### src/rtl/flash_timer_multi.sv
// -----------------------------------------------------------------------------
// flash_timer_multi
//   Bus-cycle wait generator for a StrataFlash controller. The controller
//   pulses start with a delay select; the block counts the selected number of
//   CLK_50MHZ cycles and returns a one-cycle done pulse. A running delay can be
//   cancelled with abort, in which case no done is produced.
//
//   Optional feature macro: FLASH_TIMER_PERIODIC_EN
//     Adds input 'periodic'. When it is captured high at accept, the timer
//     re-arms itself with the captured delay at every terminal count. This
//     produces a done pulse every D cycles until abort or reset. In this mode
//     done and busy can be high together.
//
// Parameters
//   CNT_W    counter / custom-delay width, bits
//   DLY_RD   sel=0 delay, cycles (read access)
//   DLY_WR   sel=1 delay, cycles (WE# pulse)
//   DLY_PRG  sel=2 delay, cycles (word program); must fit in CNT_W
//
// Ports
//   CLK_50MHZ  in   system clock, rising edge
//   RST_N      in   asynchronous active-low reset
//   start      in   request, sampled only while idle
//   sel        in   0=RD 1=WR 2=PRG 3=custom (dly_in)
//   dly_in     in   custom delay in cycles (sel=3)
//   periodic   in   re-arm at terminal count (FLASH_TIMER_PERIODIC_EN only)
//   abort      in   cancel a running delay; wins over start and terminal count
//   busy       out  high while a delay is running
//   done       out  one-cycle pulse at the end of a delay
//   remaining  out  cycles left including the current one; 0 when idle
// -----------------------------------------------------------------------------
module flash_timer_multi #(
  parameter int CNT_W   = 16,
  parameter int DLY_RD  = 4,
  parameter int DLY_WR  = 5,
  parameter int DLY_PRG = 10000
) (
  input  logic             CLK_50MHZ,
  input  logic             RST_N,
  input  logic             start,
  input  logic [1:0]       sel,
  input  logic [CNT_W-1:0] dly_in,
  input  logic             abort,
`ifdef FLASH_TIMER_PERIODIC_EN
  input  logic             periodic,
`endif
  output logic             busy,
  output logic             done,
  output logic [CNT_W-1:0] remaining
);

  typedef enum logic {
    IDLE = 1'b0,
    RUN  = 1'b1
  } state_t;

  state_t           state_q, state_d;
  logic [CNT_W-1:0] cnt_q, cnt_d;
  logic             busy_q, busy_d;
  logic             done_q, done_d;
  logic [CNT_W-1:0] dly_sel;
  logic [CNT_W-1:0] dly_eff;

`ifdef FLASH_TIMER_PERIODIC_EN
  // Delay and mode are held for reload at each terminal count.
  logic [CNT_W-1:0] dly_cap_q, dly_cap_d;
  logic             per_cap_q, per_cap_d;
`endif

  // Delay lookup; a zero delay is stretched to one cycle so the counter
  // always starts at >= 1 and can never wrap.
  always_comb begin
    // NOTE: every combinational output gets a default first, so no path
    // leaves a variable unassigned and no latch is inferred.
    dly_sel = dly_in;
    case (sel)
      2'd0:    dly_sel = CNT_W'(DLY_RD);
      2'd1:    dly_sel = CNT_W'(DLY_WR);
      2'd2:    dly_sel = CNT_W'(DLY_PRG);
      default: dly_sel = dly_in;
    endcase
    dly_eff = (dly_sel == '0) ? CNT_W'(1) : dly_sel;
  end

  // Next-state and next-output logic.
  always_comb begin
    state_d = state_q;
    cnt_d   = cnt_q;
    busy_d  = busy_q;
    done_d  = 1'b0;
`ifdef FLASH_TIMER_PERIODIC_EN
    dly_cap_d = dly_cap_q;
    per_cap_d = per_cap_q;
`endif
    case (state_q)
      IDLE: begin
        busy_d = 1'b0;
        cnt_d  = '0;
        // abort has priority: a simultaneous start is dropped.
        if (start && !abort) begin
          state_d = RUN;
          cnt_d   = dly_eff;
          busy_d  = 1'b1;
`ifdef FLASH_TIMER_PERIODIC_EN
          dly_cap_d = dly_eff;
          per_cap_d = periodic;
`endif
        end
      end
      RUN: begin
        if (abort) begin
          // abort also beats the terminal count: no done is produced.
          state_d = IDLE;
          cnt_d   = '0;
          busy_d  = 1'b0;
        end else if (cnt_q > CNT_W'(1)) begin
          cnt_d = cnt_q - CNT_W'(1);
        end else begin
          done_d = 1'b1;
`ifdef FLASH_TIMER_PERIODIC_EN
          if (per_cap_q) begin
            cnt_d  = dly_cap_q;
            busy_d = 1'b1;
          end else begin
            state_d = IDLE;
            cnt_d   = '0;
            busy_d  = 1'b0;
          end
`else
          state_d = IDLE;
          cnt_d   = '0;
          busy_d  = 1'b0;
`endif
        end
      end
      default: begin
        state_d = IDLE;
        cnt_d   = '0;
        busy_d  = 1'b0;
      end
    endcase
  end

  always_ff @(posedge CLK_50MHZ or negedge RST_N) begin
    if (!RST_N) begin
      state_q <= IDLE;
      cnt_q   <= '0;
      busy_q  <= 1'b0;
      done_q  <= 1'b0;
`ifdef FLASH_TIMER_PERIODIC_EN
      dly_cap_q <= '0;
      per_cap_q <= 1'b0;
`endif
    end else begin
      // NOTE: non-blocking assignments so every register samples the values
      // from before this edge, independent of statement order.
      state_q <= state_d;
      cnt_q   <= cnt_d;
      busy_q  <= busy_d;
      done_q  <= done_d;
`ifdef FLASH_TIMER_PERIODIC_EN
      dly_cap_q <= dly_cap_d;
      per_cap_q <= per_cap_d;
`endif
    end
  end

  assign busy      = busy_q;
  assign done      = done_q;
  assign remaining = cnt_q;

endmodule

### config.mk
export PLATFORM = asap7
export DESIGN_NAME = flash_timer_multi
export DESIGN_NICKNAME = d
export VERILOG_FILES = /design/src/rtl/flash_timer_multi.sv
export SDC_FILE = /design/constraint.sdc
export NUM_CORES = 1
export LEC_CHECK = 0
export ABC_AREA = 1
export BUFFER_PORTS_ARGS = -buffer_cell BUFx4_ASAP7_75t_R
export CAP_MARGIN = 5
export CORE_MARGIN = 2
export CORE_UTILIZATION = 45
export CORNER = TC
export DETAILED_ROUTE_END_ITERATION = 16
export HOLD_SLACK_MARGIN = 3.0
export PLACE_DENSITY = 0.74
export SLEW_MARGIN = 20
export SYNTH_ARGS = -nofsm -noshare
export SYNTH_HDL_FRONTEND = slang
export SYNTH_SLANG_ARGS = --single-unit
### constraint.sdc
# times in ps, capacitances in fF
create_clock -name CLK_50MHZ -period 640 [get_ports CLK_50MHZ]
set_input_delay 192 -clock CLK_50MHZ [delete_from_list [all_inputs] [get_ports CLK_50MHZ]]
set_output_delay 192 -clock CLK_50MHZ [all_outputs]
set_load 0.5 [all_outputs]
==> results of run 1 <==
worst max path at each step:
stage / from / end / depth (start not counted)
after floorplan: sel[0] / remaining[0] / 8
after global placement: abort / remaining[14] / 6
after detailed placement: abort / remaining[14] / 6
after CTS: remaining[9] / remaining[9] / 2
after global routing: remaining[9] / remaining[9] / 2
final: remaining[9] / remaining[9] / 2
through the flow:
step / instances / utilization, % / total power (µW) / setup WS, ps / cell area, µm²
floorplan: 192 / - / 151 / 286 / 22.5
global placement: 277 / 59.4 / 178 / 232 / 27.5
detailed placement: 277 / 59.4 / 178 / 227 / 27.5
CTS: 281 / 60.3 / 201 / 262 / 27.9
global route: 281 / 60.3 / 208 / 255 / 27.9
finish: 281 / 60.3 / 199 / 263 / 27.9
layout by cell type (no fill, tap or decap), types with 3 or more instances in the layout:
cell / count
BUFx4: 39
OAI21x1: 11
NAND2x2: 3
NAND3x1: 5
AO21x1: 5
BUFx2: 3
XOR2x2: 8
INVx1: 39
TIEHIx1: 19
AOI21x1: 11
AO22x2: 5
AND2x2: 7
DFFASRHQNx1: 19
AND3x1: 7
NOR2x1: 21
NAND2x1: 17
state kept, by name, summed over array words and instances, names as in the netlist:
register and count:
remaining 16, busy 1, done 1, state_q 1
logic make-up after synthesis:
| group | after synthesis | share of synthesized area, % |
|---|---|---|
| buffers and inverters | 45 | 10.2 |
| AOI/OAI and AO/OA | 34 | 18.4 |
| other | 1 | 0.202 |
| xor gates and xnor gates | 9 | 6.66 |
| DFF | 19 | 33.2 |
| and+or+nand+nor | 66 | 31.3 |
routing by layer:
layer | up-vias | GRT usage, %
M1 | 625 | -
M2 | 806 | 9.44
M3 | 74 | 8.53
M4 | 17 | 1.75
M5 | 0 | 1.56
M6 | 0 | 0
M7 | - | 0
layout make-up:
cell class / count / area, µm² / share of cell area (%)
inverter: 41 / 1.82 / 6.53
sequential: 19 / 7.20 / 25.8
tap: 50 / 1.46 / 5.22
clock buffer: 4 / 0.423 / 1.51
multi-input combinational: 109 / 12.2 / 43.7
tie: 19 / 0.831 / 2.98
timing repair buffer: 39 / 3.98 / 14.3
power by group:
part / leakage (µW) / switching [µW] / internal, µW
sequential: 0.00283 / 9.49 / 35.6
clock: 0.000512 / 10.8 / 11.4
combinational: 0.0172 / 70.2 / 61.6
worst register-to-register path: cells and delay by family (launching register included):
| family | cells | stage delay [ps] |
|---|---|---|
| AOI/OAI and AO/OA | 2 | 82 |
| buffers and inverters | 1 | 49 |
| DFF | 1 | 84 |
| and+or+nand+nor | 2 | 67 |
==> key figures, run 1 <==
Status
  – Status: finished clean

Route
  – Mean routed wirelength per cell: approximately 1.5 µm
  – Wire length on M3: 199 µm
  – M2 Wirelength: 168 µm
  – Routed Antenna Nets: 0
  – Vias after detailed routing: between 1500 and 2000
  – M4 WL post-DR: around 41 µm
  – DRC Markers: 0
  – Number of vias per cell: 5.42
  – DR iter-0 viols: 17
  – DR top layer: M5
  – WL final: 425 µm
  – 1st-pass router iterations: 2

Die
  – Die Span X: 10.9 µm
  – Die area: between 100 and 150 µm²
  – Num rows: 25
  – Core box area: roughly 46 µm²
  – # IOs: 40
  – DIE HEIGHT: between 10 and 15 µm
  – Initial Utilization: between 40% and 50%

Synthesis
  – Gate Count Post-Synth: around 170
  – Most frequent cell after synthesis: INVx1
  – Top FF cell, synth: DFFASRHQNx1
  – Register area share after synthesis: between 30% and 40%
  – Area of the mapped netlist: around 22 µm²
  – Cell variety after synth: 25
  – Async S/R FF share, synth: between 90% and 100%
  – Top cells by area, synth: DFFASRHQNx1 33%, NOR2x1 8.5%, INVx1 7.9%
  – Yosys warns: 1
  – Mean Syn Cell Area: ~0.12 µm²
  – Synth cell count leaders: 39 x INVx1, 21 x NOR2x1, 19 x DFFASRHQNx1
  – Synth top area share: 33.2%
  – Yosys top cell by area: DFFASRHQNx1
  – #FFs+latches synth: 19

STA
  – Hold WS: a little under 70 ps
  – RSZ-0062 raised after global routing: false
  – Final TNS setup: 0 ps
  – Worst Tran Pin Value: 114 ps
  – Achievable Freq: around 2700 MHz
  – Minimum clock period: ~380 ps
  – Final Cycle Share: 58.9%
  – Max-slew violations: 0
  – Hold Fails Final Rpt: 0
  – Slew headroom: approximately 64%
  – Final setup viols: 0
  – Worst Skew: about 4.6 ps

Power
  – Worst vdd ir: 1.25 mV
  – PwrDens: ~7100 mW/mm²
  – P_leak: between 0.02 and 0.025 µW

Setup path
  – Required time of the critical path: approximately 450 ps
  – Startpoint types: flop
  – Critical path's slowest cell: DFFASRHQNx1
  – CP Capture Type: output pin
  – Reg2reg end: remaining[9]
  – Critical path type: reg2out
  – Crit path largest cell delay: 84 ps
  – R2r worst-path depth: 5
  – Worst Path Buf+Inv: 2
  – R2R Path Start: remaining[9]
  – R2r setup slk: between 300 and 400 ps
  – Worst-path cell chain: INVx1, BUFx4
  – CP arrival: between 150 and 200 ps
  – CP Max Fanout: 4
  – Delay-heaviest family, CP: flip-flops

Clock network
  – Max clock buf depth: 2
  – Worst-Skew Late Latency: between 40 and 50 ps
  – CTS tree: built
  – CTS root buffer: BUFx2
  – Post-CTS resize count: 0
  – Hold_buf cts: 0
  – Clock H-tree levels: 1
  – Num CTS Buffers: 3
  – Setup bufs post-CTS: 0
  – Reg clk slew, reported paths: 34 ps
  – Clock sink count: 19

Place
  – Gpl congestion: ~0.53
  – Dpl hpwl: about 380 µm
  – Input/output buffers: 39

GRT
  – Global-route wire length before repair: between 600 and 700 µm
  – Vias in the first global route: between 1000 and 1500
  – GR Overflow Total: 0
  – Total GRT Usage: under 10%
  – Largest net degree at the start of global routing: 20

Layout
  – Share of layout cells above drive strength 1: 31.6%
  – Final nets: between 200 and 300
  – N_diodes: 0
  – Fill count: between 200 and 300
  – Layout area overhead: 28.9%

Hold path
  – Hold_sp: busy
  – Min-Delay Endpoint: busy
  – Hold Crit Class: reg2reg
  – Hold path depth: 2

Flow run
  – Max Cap Viol: 0
No activity file was read; power rests on OpenSTA's default activity.
==> run 2: changes to the inputs <==
- PLACE_DENSITY: 0.74 -> 0.76
- clock period: 640 -> 330 ps (I/O delays scaled with it)
==> key figures, run 2 (synthesized netlist as in run 1, its figures left out) <==
Clock network
  – Clock H-tree levels: 1 (unchanged)
  – CTS tree: built (unchanged)
  – Worst-Skew Late Latency: 46 ps (about the same)
  – Setup bufs post-CTS: 0 (unchanged)
  – Hold_buf cts: 0 (unchanged)
  – CTS root buffer: BUFx2 (unchanged)
  – Num CTS Buffers: 3 (unchanged)
  – Reg clk slew, reported paths: 34 ps (about the same)
  – Post-CTS resize count: 0 (unchanged)
  – Clock sink count: 19 (unchanged)
  – Max clock buf depth: 2 (unchanged)

Setup path
  – Critical path type: reg2out (unchanged)
  – CP Capture Type: output pin (unchanged)
  – Required time of the critical path: 231 ps (was 448 ps)
  – R2R Path Start: remaining[1] (was remaining[9])
  – CP Max Fanout: 4 (unchanged)
  – Worst Setup SP: remaining[7] (was remaining[9])
  – Startpoint types: flop (unchanged)
  – CP arrival: 181 ps (was 185 ps)

STA
  – Worst Skew: 4.14 ps (was 4.62 ps)
  – Worst Tran Pin Value: 64.8 ps (was 114 ps)
  – Final setup viols: 0 (unchanged)
  – Slew headroom: 79.8% (was 64.3%)
  – Final TNS setup: 0 ps (unchanged)
  – Hold Fails Final Rpt: 0 (unchanged)
  – Achievable Freq: between 3000 and 4000 MHz
  – Minimum clock period: 280 ps
  – Final Cycle Share: between 80% and 90%
  – RSZ-0062 raised after global routing: false (unchanged)
  – Max-slew violations: 0 (unchanged)

Layout
  – End-of-flow core utilization: 60.4% (was 60.3%)
  – Commonest cells after routing, fill and taps aside: 39 x INVx1, 39 x BUFx4, 21 x NOR2x1 (unchanged)
  – Final nets: 256 (was 254)
  – Layout area overhead: 29.1% (was 28.9%)
  – Number of flip-flops in the largest register: 16 (unchanged)
  – Fill count: 279 (was 259)
  – Fin area: 28.0 µm² (was 27.9 µm²)
  – N_diodes: 0 (unchanged)
  – Share of layout cells above drive strength 1: 32.2% (was 31.6%)

Power
  – Worst vdd ir: 2.67 mV (was 1.25 mV)
  – Sw frac: 46.2% (was 45.4%)
  – P_leak: 0.0206 µW (was 0.0205 µW)
  – Power share of the clock group: 8.9% (was 11.1%)
  – PwrDens: 13400 mW/mm² (was 7130 mW/mm²)
  – Combinational share of power: 67.8% (was 66.2%)
  – Share of power burned in registers: 23.3% (was 22.7%)
  – Net switching power: 173 µW (was 90.4 µW)
  – Pint: 202 µW (was 109 µW)

Route
  – DR iter-0 viols: 10 (was 17)
  – DRC Markers: 0 (unchanged)
  – Mean routed wirelength per cell: 1.48 µm (was 1.51 µm)
  – 1st-pass router iterations: 2 (unchanged)
  – Number of vias per cell: 5.15 (was 5.42)
  – WL final: 418 µm (was 425 µm)
  – Vias after detailed routing: 1458 (was 1522)
  – Routed Antenna Nets: 0 (unchanged)

Die
  – Core box area: 46.3 µm² (unchanged)
  – Initial Utilization: 46.8% (unchanged)
  – Num rows: 25 (unchanged)
  – DIE HEIGHT: 10.9 µm (unchanged)
  – Die Span X: 10.9 µm (unchanged)
  – # IOs: 40 (unchanged)
  – Die area: 120 µm² (unchanged)

Flow run
  – Max Cap Viol: 0 (unchanged)

Status
  – Status: finished clean (unchanged)

GRT
  – Total GRT Usage: 4.37% (was 4.38%)
  – Vias in the first global route: 1417 (was 1450)
  – Largest net degree at the start of global routing: 20 (unchanged)
  – GR Overflow Total: 0 (unchanged)
  – Global-route wire length before repair: 695 µm (was 697 µm)

Place
  – Area after DPL: 27.7 µm² (was 27.5 µm²)
  – Gpl congestion: 0.528 (was 0.535)
  – Dpl hpwl: 374 µm (was 378 µm)
  – Input/output buffers: 39 (unchanged)

Hold path
  – Hold Crit Class: in2async (was reg2reg)
run 2: changes by cell type in the layout (fill, tap and decap cells not counted), sizes merged:
cell  previous run  this run
BUF             43        45
run 2: path summary, 6_finish.rpt:
| check | endpoint | slack, ps | cells past startpoint |
|---|---|---|---|
| max in group asynchronous | remaining[11] | 257 | 1 |
| min | remaining[3] | 51 | 1 |
| max reg2reg | remaining[13] | 59 | 6 |
| min in group CLK_50MHZ | busy | 67 | 2 |
| max | remaining[7] | 50 | 2 |
| min reg2reg | busy | 67 | 2 |
run 2: layout make-up:
| class | instances | area (µm²) | area share (%) |
|---|---|---|---|
| timing repair buffer | 41 | 4.16 | 14.9 |
| multi-input combinational | 109 | 12.2 | 43.6 |
| sequential | 19 | 7.20 | 25.8 |
| tap | 50 | 1.46 | 5.21 |
| tie | 19 | 0.831 | 2.97 |
| inverter | 41 | 1.82 | 6.52 |
| clock buffer | 4 | 0.292 | 1.04 |
run 2: worst max-delay path, cell delays in order, from the launching register on:
cell and delay, ps:
DFFASRHQNx1 83, INVx1 24, BUFx4 29
run 2: metal layers:
layer  global-route usage (%)  vias up  routed length [µm]
M1                          -      629                   -
M2                       9.45      736                 167
M3                       8.48       74                 197
M4                       1.91       19                  41
M5                       1.36        0                  12
M6                          0        0                   0
M7                          0        -                   0
run 2: power by group through the flow:
| stage | registers (µW) | logic, µW | clock network (µW) |
|---|---|---|---|
| floorplan | 87.5 | 206 | 0 |
| global placement | 89.3 | 257 | 0 |
| detailed placement | 89.5 | 256 | 0 |
| CTS | 87.7 | 258 | 33.2 |
| global route | 88.9 | 269 | 35.4 |
| finish | 87.5 | 255 | 33.4 |
run 2: metrics by stage:
stage | cells | worst slack (ps) | total power (µW) | hold slack, ps
after floorplan | 192 | 69.0 | 294 | 67.5
after CTS | 283 | 48.8 | 379 | 53.7
after global routing | 283 | 41.9 | 393 | 51.3
after global placement | 279 | 51.0 | 346 | 68.8
final | 283 | 50.2 | 376 | 51.3
after detailed placement | 279 | 47.2 | 346 | 69.8
==> run 3: changes to the inputs <==
- PLACE_DENSITY: 0.76 -> 0.74
- clock period: 330 -> 290 ps (I/O delays scaled with it)
==> key figures, run 3 (synthesized netlist as in run 1, its figures left out) <==
Route
  – WL final: 427 µm (was 418 µm)
  – DR iter-0 viols: 16 (was 10)
  – Vias after detailed routing: 1533 (was 1458)
  – DRC Markers: 0 (unchanged)
  – Mean routed wirelength per cell: 1.50 µm (was 1.48 µm)
  – 1st-pass router iterations: 2 (unchanged)
  – Number of vias per cell: 5.40 (was 5.15)
  – Routed Antenna Nets: 0 (unchanged)

STA
  – Worst Skew: 4.79 ps (was 4.14 ps)
  – RSZ-0062 raised after global routing: false (unchanged)
  – Hold WS: 41.4 ps (was 51.3 ps)
  – Achievable Freq: 3690 MHz
  – Setup ws final: 19.2 ps (was 50.2 ps)
  – Final setup viols: 0 (unchanged)
  – Final TNS setup: 0 ps (unchanged)
  – Final Cycle Share: a little over 90%
  – Hold Fails Final Rpt: 0 (unchanged)
  – Max-slew violations: 0 (unchanged)
  – Slew headroom: 80.1% (was 79.8%)
  – Worst Tran Pin Value: 63.6 ps (was 64.8 ps)
  – Minimum clock period: roughly 270 ps

GRT
  – GR Overflow Total: 0 (unchanged)
  – Largest net degree at the start of global routing: 20 (unchanged)
  – Global-route wire length before repair: 687 µm (was 695 µm)
  – Total GRT Usage: 4.36% (was 4.37%)
  – Vias in the first global route: 1495 (was 1417)

Clock network
  – Num CTS Buffers: 3 (unchanged)
  – Clock sink count: 19 (unchanged)
  – CTS tree: built (unchanged)
  – Reg clk slew, reported paths: 32 ps (was 34 ps)
  – Max clock buf depth: 2 (unchanged)
  – Setup bufs post-CTS: 0 (unchanged)
  – Clock H-tree levels: 1 (unchanged)
  – CTS root buffer: BUFx2 (unchanged)
  – Worst-Skew Late Latency: 46 ps (about the same)
  – Post-CTS resize count: 0 (unchanged)
  – Hold_buf cts: 0 (unchanged)

Place
  – Dpl ws: 20.4 ps (was 47.2 ps)
  – Dpl hpwl: 386 µm (was 374 µm)
  – Gpl congestion: 0.521 (was 0.528)
  – Input/output buffers: 39 (unchanged)
  – Placed insts: 280 (was 279)

Setup path
  – Worst Setup SP: remaining[9] (was remaining[7])
  – Required time of the critical path: 203 ps (was 231 ps)
  – R2r setup slk: 21 ps (was 59 ps)
  – Startpoint types: flop (unchanged)
  – CP arrival: 184 ps (was 181 ps)
  – R2R Path Start: remaining[1] (unchanged)
  – CP Max Fanout: 4 (unchanged)
  – CP Capture Type: output pin (unchanged)
  – Critical path type: reg2out (unchanged)

Layout
  – Final nets: 257 (was 256)
  – Share of layout cells above drive strength 1: 32.5% (was 32.2%)
  – N_diodes: 0 (unchanged)
  – Layout area overhead: 29.7% (was 29.1%)
  – Commonest cells after routing, fill and taps aside: 39 x INVx1, 39 x BUFx4, 21 x NOR2x1 (unchanged)
  – Number of flip-flops in the largest register: 16 (unchanged)
  – Fill count: 290 (was 279)
  – Final std cells w/o fill: 284 (was 283)

Power
  – Worst vdd ir: 3.03 mV (was 2.67 mV)
  – Total power: 429 µW (was 376 µW)
  – PwrDens: 15300 mW/mm² (was 13400 mW/mm²)
  – P_leak: 0.0209 µW (was 0.0206 µW)

Die
  – Die Span X: 10.9 µm (unchanged)
  – Die area: 120 µm² (unchanged)
  – Num rows: 25 (unchanged)
  – DIE HEIGHT: 10.9 µm (unchanged)
  – Core box area: 46.3 µm² (unchanged)
  – Initial Utilization: 46.8% (unchanged)
  – # IOs: 40 (unchanged)

Hold path
  – Hold Crit Class: in2async (unchanged)

Flow run
  – Max Cap Viol: 0 (unchanged)

Status
  – Status: finished clean (unchanged)
==> run 3: path summary, 6_finish.rpt <==
path / to / cells past startpoint
worst max-delay path: remaining[9] / 2
worst min-delay path: remaining[1] / 1
worst max register to register: remaining[13] / 6
worst min register to register: busy / 2
max in group asynchronous: remaining[15] / 1
min in group CLK_50MHZ: busy / 2
==> run 3: layout make-up <==
class	count	area (µm²)	area share [%]
inverter	41	1.82	6.48
timing repair buffer	42	4.30	15.3
tap	50	1.46	5.19
multi-input combinational	109	12.2	43.4
tie	19	0.831	2.96
sequential	19	7.20	25.6
clock buffer	4	0.292	1.04
==> run 3: where the power goes <==
group / leakage [µW] / internal, µW / switching, µW
clock network: 0.000273 / 14.1 / 22.8
logic: 0.0178 / 139 / 155
registers: 0.00283 / 78.7 / 19.9
total: 0.0209 / 232 / 198
==> run 3: metrics by stage <==
stage          util, %  instance area (µm²)
2_1_floorplan        -                 22.5
3_3_place_gp      60.1                 27.8
3_5_place_dp      60.1                 27.8
4_1_cts           60.7                 28.1
5_1_grt           60.7                 28.1
6_report          60.7                 28.1
==> run 3: critical path: stages, from the launching register on <==
cell         delay (ps)
DFFASRHQNx1          85
INVx1                24
BUFx4                29
==> run 3: metal layers <==
metal / wire length (µm) / vias to the layer above / track usage [%]
M1: - / 631 / -
M2: 171 / 809 / 8.56
M3: 208 / 74 / 9.29
M4: 33 / 19 / 1.68
M5: 13 / 0 / 1.49
M6: 0 / 0 / 0
M7: 0 / - / 0
